--- src/rtl/arb_mux_pkg.sv ---
// Shared constants for the arbitrated, registered channel selector.
package arb_mux_pkg;

  localparam logic [1:0] MODE_DIRECT = 2'b00;
  localparam logic [1:0] MODE_PRIO   = 2'b01;
  localparam logic [1:0] MODE_RR     = 2'b10;

endpackage

--- src/rtl/rr_arbiter.sv ---
// Combinational fixed-priority / round-robin grant finder; zero latency, no state.
// Mode 11 falls through to fixed priority, i.e. a search starting at channel 0.
module rr_arbiter
  import arb_mux_pkg::*;
#(
  parameter int NCH  = 7,
  parameter int SELW = $clog2(NCH)
) (
  input  logic [NCH-1:0]  i_req,
  input  logic [SELW-1:0] i_ptr,
  input  logic [1:0]      i_mode,
  output logic [SELW-1:0] o_gnt,
  output logic            o_gnt_vld
);

  logic [SELW-1:0] w_start;
  logic [SELW:0]   w_sum;
  logic [SELW:0]   w_idx;

  assign w_start = (i_mode == MODE_RR) ? i_ptr : '0;

  // Walk from the farthest offset back to the start so the nearest request wins.
  always_comb begin
    o_gnt     = '0;
    o_gnt_vld = 1'b0;
    w_sum     = '0;
    w_idx     = '0;
    for (int k = NCH - 1; k >= 0; k--) begin
      w_sum = {1'b0, w_start} + (SELW + 1)'(k);
      w_idx = (w_sum >= (SELW + 1)'(NCH)) ? (w_sum - (SELW + 1)'(NCH)) : w_sum;
      if (i_req[w_idx[SELW-1:0]]) begin
        o_gnt     = w_idx[SELW-1:0];
        o_gnt_vld = 1'b1;
      end
    end
  end

endmodule

--- src/rtl/arb_mux_reg.sv ---
// Selects one of NCH channels into a one-entry output register; 1-cycle latency.
// Full-rate pass-through: a new load is accepted whenever the register is empty or draining.
module arb_mux_reg
  import arb_mux_pkg::*;
#(
  parameter int WIDTH = 32,
  parameter int NCH   = 7,
  parameter int SELW  = $clog2(NCH)
) (
  input  logic                 clk,
  input  logic                 rst,
  input  logic [1:0]           mode,
  input  logic [SELW-1:0]      sel,
  input  logic [NCH-1:0]       in_valid,
  input  logic [NCH*WIDTH-1:0] in_data,
  output logic [NCH-1:0]       in_ready,
  output logic                 out_valid,
  output logic [WIDTH-1:0]     out_data,
  output logic [SELW-1:0]      out_chan,
  input  logic                 out_ready,
  input  logic                 err_clr,
  output logic                 err_sel
);

  logic             r_out_valid;
  logic [WIDTH-1:0] r_out_data;
  logic [SELW-1:0]  r_out_chan;
  logic [SELW-1:0]  r_rr_ptr;
  logic             r_err_sel;

  logic             w_load_en;
  logic             w_sel_ok;
  logic             w_dir_vld;
  logic [SELW-1:0]  w_arb_gnt;
  logic             w_arb_vld;
  logic [SELW-1:0]  w_gnt;
  logic             w_gnt_vld;
  logic             w_xfer;
  logic [WIDTH-1:0] w_data;

  assign w_load_en = !r_out_valid || out_ready;
  assign w_sel_ok  = ({1'b0, sel} < (SELW + 1)'(NCH));

  always_comb begin
    w_dir_vld = 1'b0;
    for (int i = 0; i < NCH; i++) begin
      if ((sel == SELW'(i)) && in_valid[i]) begin
        w_dir_vld = 1'b1;
      end
    end
  end

  rr_arbiter #(
    .NCH  (NCH),
    .SELW (SELW)
  ) u_arb (
    .i_req     (in_valid),
    .i_ptr     (r_rr_ptr),
    .i_mode    (mode),
    .o_gnt     (w_arb_gnt),
    .o_gnt_vld (w_arb_vld)
  );

  assign w_gnt     = (mode == MODE_DIRECT) ? sel       : w_arb_gnt;
  assign w_gnt_vld = (mode == MODE_DIRECT) ? w_dir_vld : w_arb_vld;
  assign w_xfer    = w_load_en && w_gnt_vld;

  // Ready is forced low during reset so no source believes it was accepted.
  always_comb begin
    in_ready = '0;
    w_data   = '0;
    for (int i = 0; i < NCH; i++) begin
      if (w_gnt == SELW'(i)) begin
        in_ready[i] = w_xfer && !rst;
        w_data      = in_data[i*WIDTH +: WIDTH];
      end
    end
  end

  always_ff @(posedge clk or posedge rst) begin
    if (rst) begin
      r_out_valid <= 1'b0;
      r_out_data  <= '0;
      r_out_chan  <= '0;
      r_rr_ptr    <= '0;
    end else if (w_load_en) begin
      r_out_valid <= w_xfer;
      if (w_xfer) begin
        r_out_data <= w_data;
        r_out_chan <= w_gnt;
        if (mode == MODE_RR) begin
          r_rr_ptr <= (w_gnt == SELW'(NCH - 1)) ? '0 : (w_gnt + SELW'(1));
        end
      end
    end
  end

  // Set wins over clear so an error coincident with err_clr is never lost.
  always_ff @(posedge clk or posedge rst) begin
    if (rst) begin
      r_err_sel <= 1'b0;
    end else if ((mode == MODE_DIRECT) && !w_sel_ok && w_load_en) begin
      r_err_sel <= 1'b1;
    end else if (err_clr) begin
      r_err_sel <= 1'b0;
    end
  end

  assign out_valid = r_out_valid;
  assign out_data  = r_out_data;
  assign out_chan  = r_out_chan;
  assign err_sel   = r_err_sel;

endmodule

--- config.mk ---
export PLATFORM = ihp-sg13g2
export DESIGN_NAME = arb_mux_reg
export DESIGN_NICKNAME = d
export VERILOG_FILES = /design/src/rtl/arb_mux_pkg.sv /design/src/rtl/rr_arbiter.sv /design/src/rtl/arb_mux_reg.sv
export SDC_FILE = /design/constraint.sdc
export NUM_CORES = 1
export LEC_CHECK = 0
export BUFFER_PORTS_ARGS = -buffer_cell sg13g2_buf_4
export CAP_MARGIN = 20
export CORE_ASPECT_RATIO = 0.75
export CORE_MARGIN = 18
export CORE_UTILIZATION = 45
export CTS_CLUSTER_DIAMETER = 150
export DETAILED_ROUTE_END_ITERATION = 8
export PLACE_DENSITY = 0.83
export SYNTH_ARGS = -nofsm -noshare
export SYNTH_HDL_FRONTEND = slang
export SYNTH_HIERARCHICAL = 1
export SYNTH_SLANG_ARGS = --single-unit
--- constraint.sdc ---
create_clock -name clk -period 2.3 [get_ports clk]
set_clock_uncertainty 0.2 [all_clocks]
set_input_delay 0.115 -clock clk [delete_from_list [all_inputs] [get_ports clk]]
set_output_delay 0.115 -clock clk [all_outputs]
set_load 0.02 [all_outputs]
==> results of run 1 <==
## Yosys cell counts, drive strengths merged
library cell / n
a21o: 22
a21oi: 33
a221oi: 24
a22oi: 83
and2: 24
and3: 4
buf: 70
dfrbpq: 40
inv: 29
mux2: 69
mux4: 1
nand2: 54
nand2b: 23
nand3: 25
nand3b: 4
nand4: 13
nor2: 28
nor2b: 28
nor3: 8
nor4: 7
o21ai: 45
or2: 13
or3: 1
xnor2: 1
## power groups by stage
stage	logic [mW]	clock network (mW)	registers (mW)
2_1_floorplan	2.25	0	1.65
3_3_place_gp	3.96	0	1.54
3_5_place_dp	4.06	0	1.55
4_1_cts	4.43	0.524	1.56
5_1_grt	5.38	0.563	1.60
6_report	5.19	0.535	1.59
## stage by stage
step / setup slack (ns) / utilization (%) / total power [mW] / std cells / area (µm²)
final: -0.739 / 81.6 / 7.31 / 1136 / 15300
after global routing: -0.813 / 81.6 / 7.54 / 1136 / 15300
after CTS: -0.333 / 78.6 / 6.51 / 1111 / 14800
after detailed placement: -0.402 / 73.7 / 5.61 / 1064 / 13800
after global placement: -0.318 / 73.7 / 5.49 / 1064 / 13800
after floorplan: -0.0601 / - / 3.90 / 649 / 8750
## per-layer routing
| layer | global-route usage [%] | part of all wire (%) | up-vias |
|---|---|---|---|
| Metal3 | 26.2 | 39 | 1001 |
| Metal2 | 41.4 | 44 | 3766 |
| Metal4 | 1.25 | 15 | 84 |
| Metal5 | 0.0902 | 1.9 | - |
| Metal1 | - | - | 3370 |
## sequential cells by signal, summed over array words and instances, names as in the netlist
| register | count |
|---|---|
| out_valid | 1 |
| out_data | 32 |
| r_rr_ptr | 3 |
| err_sel | 1 |
| out_chan | 3 |
## final cells by class
cell class,instances,area (µm²)
Sequential cell,40,1970
Timing Repair Buffer,541,7120
Clock buffer,16,263
Inverter,29,192
Fill cell,595,3450
Multi-Input combinational cell,510,5790
## worst reg2reg max path, stage by stage, from the launching register on
cell and delay, ns:
dfrbpq_2 0.21, buf_8 0.09, buf_2 0.09, inv_2 0.05, o21ai_1 0.10, a221oi_1 0.23
and2_2 0.18, buf_1 0.09, buf_1 0.09, nor2_1 0.05, a21oi_1 0.11, or2_1 0.12
a22oi_1 0.13, buf_2 0.17, buf_1 0.09, and2_1 0.09, mux2_1 0.16, buf_8 0.10
a22oi_1 0.11, a21oi_1 0.12, a221oi_1 0.18, o21ai_1 0.14
## logic make-up (layout without fill, tap and decap cells)
group                     after synthesis  in the layout  synth area share (%)
and+or+nand+nor                       232            232                  23.7
AOI/OAI and AO/OA                     207            207                  25.8
buffers and inverters                  99            586                  13.0
muxes                                  70             70                  14.8
DFF                                    40             40                  22.5
xor gates and xnor gates                1              1                 0.167
## what timing repair did
action	CTS	global route
hold buffers	1	0
resized for setup	74	58
endpoints found under the hold margin	1	0
setup buffers	31	29
pin swaps	53	39
endpoints found under the setup margin	45	46
## worst paths after layout
| check | from | to | slack, ns | depth (start not counted) |
|---|---|---|---|---|
| max | r_rr_ptr[2] | out_data[25] | -0.74 | 21 |
| min | in_data[168] | out_data[8] | 0.02 | 3 |
| max reg2reg | r_rr_ptr[2] | out_data[25] | -0.74 | 21 |
| min reg2reg | out_chan[2] | out_chan[2] | 0.09 | 2 |
| max in group asynchronous | rst | out_data[11] | 1.00 | 5 |
| min in group asynchronous | rst | out_data[23] | 0.08 | 2 |
==> flow_summary.ini, run 1 <==
[run_status]
outcome = complete, but fails checks
violations = negative setup slack

[detailed_routing]
drc = 0
firstDrtPassIters = 5
wl_metal4_um = 6770
dr_total_vias = 8221
wl_per_cell_um = 40.2
routed_wl_um = 45600
wl_metal3_um = 17900
vias_per_cell = 7.24
drt_iter0_markers = 1099
ant_nets = 0
drt-metal2-wl_um = 20000

[global_routing]
grt_pass1_wl_um = 57100
track_usage_pct = 16.7
grt_overflow_total = 0
grt_start_max_net_pins = 9
first_global_vias = 7213
antenna_found_initial = 0

[power]
combPwrFrac_pct = 71.0
power_frac_seq_pct = 21.7
power.internal_mw = 4.30
vdd_drop_max_mv = 9.43
p_sw_share_pct = 41.1
cellLeakagePower_nw = 423
power_frac_clock_pct = 7.3
power.density_mw_per_mm2 = 477
p_sw_mw = 3.01

[finish]
syn2layout_area_growth_pct = 76.2
diodes = 0
drive_gt1_share_pct = 40.8
mostFrequentLayoutCell = buf_4
final_nets = 1371
final_cell_mix = buf_4 (296), buf_1 (160), a22oi_1 (83)

[clocking]
cts_tree = done
clk_latency_ns = 0.17
clkSlewWorstSetupHoldPaths_ns = 0.03
cts_sinks = 40
cts_buffers = 9
htreeDepth = 3
cts_buffer_depth = 2
cts-root-buf = buf_8

[die]
rows = 31
start_util_pct = 46.3
ios = 284
dieArea_mm2 = 0.0308
fp.dieW_um = 197
n_tap_cell = 0
coreArea_mm2 = 0.0188
dieHeight_um = 156

[place]
numPortBuffers = 283
dp_hpwl_um = 32800
place_congestion = 0.632

[critical_path]
crit_type = reg2reg
cp_common_cell = buf_1
path_cells = buf_8 > buf_2 > inv_2 > o21ai_1 > a221oi_1 > and2_2 > buf_1 > buf_1 > nor2_1 > a21oi_1 > or2_1 > a22oi_1 > buf_2 > buf_1 > and2_1 > mux2_1 > buf_8 > a22oi_1 > a21oi_1 > a221oi_1 > o21ai_1
slowest_stage = a221oi_1
cp-end-kind = flop
crit_required_ns = 2.14
cp-start-kind = flop
cp.arrival_ns = 2.87
crit_family = compound AO/OA/AOI/OAI gates
path_buf_inv = 8
critPathMaxStageDelay_ns = 0.23
crit_fanout = 7

[logic_synthesis]
yosysTopAreaCellShare_pct = 22.5
netlist_area_mm2 = 0.00870
yosysWarnings = 4
synth.largest_area_cell = dfrbpq_1
synth.area.top_cells = dfrbpq_1 (23%), mux2_1 (14%), a22oi_1 (10%)
ys_ff_latch = 40
synth_cell_types = 35
avgSynthCellArea_um2 = 13.4
syn_inst = 649
synth_nets = 889
ys_seq_area_share_pct = 22.5

[timing]
min_period_ns = 3.04
drv_fanout = 0
hold_violations = 0
setup_viol = 46
relSlewSlack_pct = 87.3
setup_ws_ns = -0.739
rsz0062_at_grt = true
tns_ns = -25.38
fin_crit_sh_pct = 132
final_max_slew_viol_count = 0
hold_ws_ns = 0.0188
worstMarginPinSlew_ns = 0.319
max_freq_ghz = 0.329

[min_path]
worstHoldPathType = in2reg

[run]
cap_violations = 0
No activity file was read; power rests on OpenSTA's default activity.
==> inputs of run 2 (changes only) <==
--- a/config.mk
+++ b/config.mk
@@ -8,11 +8,12 @@
 export BUFFER_PORTS_ARGS = -buffer_cell sg13g2_buf_4
 export CAP_MARGIN = 20
 export CORE_ASPECT_RATIO = 0.75
-export CORE_MARGIN = 18
+export CORE_MARGIN = 25
 export CORE_UTILIZATION = 45
 export CTS_CLUSTER_DIAMETER = 150
 export DETAILED_ROUTE_END_ITERATION = 8
 export PLACE_DENSITY = 0.83
+export REMOVE_ABC_BUFFERS = 1
 export SYNTH_ARGS = -nofsm -noshare
 export SYNTH_HDL_FRONTEND = slang
 export SYNTH_HIERARCHICAL = 1
==> flow_summary.ini, run 2 (synthesis gave the netlist of run 1 again) <==
[finish]
final_nets = 1382
mostFrequentLayoutCell = buf_4
multiInputGateArea_mm2 = 0.00584
largest_reg_flops = 32
seq_area_mm2 = 0.00197
final_cell_mix = buf_4 (288), buf_1 (160), a22oi_1 (83)
diodes = 0
syn2layout_area_growth_pct = 77.8
drive_gt1_share_pct = 42.2
nFillCells = 592

[die]
dieArea_mm2 = 0.0359
n_tap_cell = 0
start_util_pct = 46.5
rows = 31
dieHeight_um = 170
coreArea_mm2 = 0.0187
fp.dieW_um = 211
ios = 284

[clocking]
cts_tree = done
htreeDepth = 3
cts_buffer_depth = 2
clkSlewWorstSetupHoldPaths_ns = 0.03
cts_sinks = 40
cts_buffers = 9
clk_latency_ns = 0.18
cts-root-buf = buf_8

[global_routing]
grt_overflow_total = 0
track_usage_pct = 15.4
first_global_vias = 7543
antenna_found_initial = 0
grt_start_max_net_pins = 9
grt_pass1_wl_um = 61400

[power]
power.density_mw_per_mm2 = 478
vdd_drop_max_mv = 19.5
cellLeakagePower_nw = 411

[detailed_routing]
wl_per_cell_um = 42.8
ant_nets = 0
vias_per_cell = 7.41
wl_metal4_um = 8730
firstDrtPassIters = 5
drt-metal2-wl_um = 19200
routed_wl_um = 48700
dr_total_vias = 8446
wl_metal3_um = 20200
drt_iter0_markers = 1273
drc = 0

[place]
numPortBuffers = 283
dp_hpwl_um = 33200
place_congestion = 0.635
dpl_worst_slack_ns = -0.504

[critical_path]
crit_family = compound AO/OA/AOI/OAI gates
cp.arrival_ns = 2.85
path_buf_inv = 8
cp_common_cell = buf_1
critPathMaxStageDelay_ns = 0.24
path_cells = buf_8 > buf_2 > nor2b_2 > buf_1 > a22oi_1 > a21oi_1 > buf_1 > nor2b_2 > buf_1 > a221oi_1 > a22oi_1 > buf_8 > buf_2 > nor2_1 > a21o_1 > buf_1 > a22oi_1 > a21o_1 > nand3_1 > mux2_1
cp-start-kind = flop
crit_fanout = 8
crit_type = reg2reg
crit_required_ns = 2.16
slowest_stage = dfrbpq_2
cp-end-kind = flop

[timing]
hold_violations = 1
rsz0062_at_grt = true
min_period_ns = 2.99
worstMarginPinSlew_ns = 0.318
setup_ws_ns = -0.693
relSlewSlack_pct = 87.3
tns_ns = -24.64
setup_viol = 45
drv_fanout = 0
fin_crit_sh_pct = 130
final_max_slew_viol_count = 0
hold_ws_ns = -0.00162
max_freq_ghz = 0.334

[run_status]
violations = negative hold slack, negative setup slack
outcome = complete, but fails checks

[min_path]
worstHoldPathType = in2reg

[run]
cap_violations = 0
run 2: cell count changes in the layout (fill, tap and decap cells not counted), moves of 2 or more:
cell / previous run / this run
buf_8: 59 / 73
buf_4: 296 / 288
nand2_1: 50 / 43
nand2_2: 4 / 11
a21oi_1: 26 / 29
a21oi_2: 7 / 4
buf_16: 4 / 1
inv_4: 3 / 5
nor2_1: 19 / 17
nor2_2: 9 / 11
nor2b_1: 20 / 18
nor2b_2: 8 / 10
run 2: layout make-up:
class	instances	area share, %
Clock buffer	9	1.37
Sequential cell	40	12.7
Timing Repair Buffer	552	46.9
Multi-Input combinational cell	510	37.7
Inverter	29	1.30
run 2: what timing repair did:
item	CTS	global route
setup endpoints to repair	45	46
pin swaps	53	63
setup buffers	39	24
gates resized for setup	105	57
endpoints found under the hold margin	1	0
hold buffers	1	0
run 2: path summary, 6_finish.rpt:
path	start	end	slack, ns	depth (start not counted)
worst min register to register	out_data[7]	out_data[7]	0.09	2
max in group asynchronous	rst	out_data[10]	1.10	4
worst min-delay path	in_data[89]	out_data[25]	-0.002	3
min in group asynchronous	rst	out_data[5]	0.18	2
worst max register to register	r_rr_ptr[2]	out_data[2]	-0.69	20
worst max-delay path	r_rr_ptr[2]	out_data[2]	-0.69	20
run 2: worst register-to-register path, delay by kind of cell (launching register included):
family | cells | stage delay (ns)
compound gates | 7 | 0.93
simple gates | 4 | 0.46
flops | 1 | 0.24
buf+inv | 8 | 0.85
mux | 1 | 0.17
run 2: where the power goes:
part	internal, mW	switching (mW)
Clock	0.288	0.224
Combinational	2.65	2.68
Sequential	1.40	0.166
Total	4.34	3.07
run 2: metrics by stage:
| step | instances | total power [mW] | hold WS [ns] | util, % | area (µm²) |
|---|---|---|---|---|---|
| finish | 1140 | 7.40 | -0.00162 | 82.6 | 15500 |
| CTS | 1121 | 6.63 | 0.00193 | 80.4 | 15100 |
| global route | 1140 | 7.64 | -0.00510 | 82.6 | 15500 |
| floorplan | 579 | 3.46 | -0.0112 | - | 7730 |
| global placement | 1072 | 5.44 | 0.0653 | 74.4 | 13900 |
| detailed placement | 1072 | 5.59 | 0.0694 | 74.4 | 13900 |
run 2: metal layers:
layer,vias up,track usage (%),share of wire (%)
Metal4,106,2.79,18
Metal5,-,0,1.2
Metal1,3390,-,-
Metal2,3821,36.5,39
Metal3,1129,24.1,41
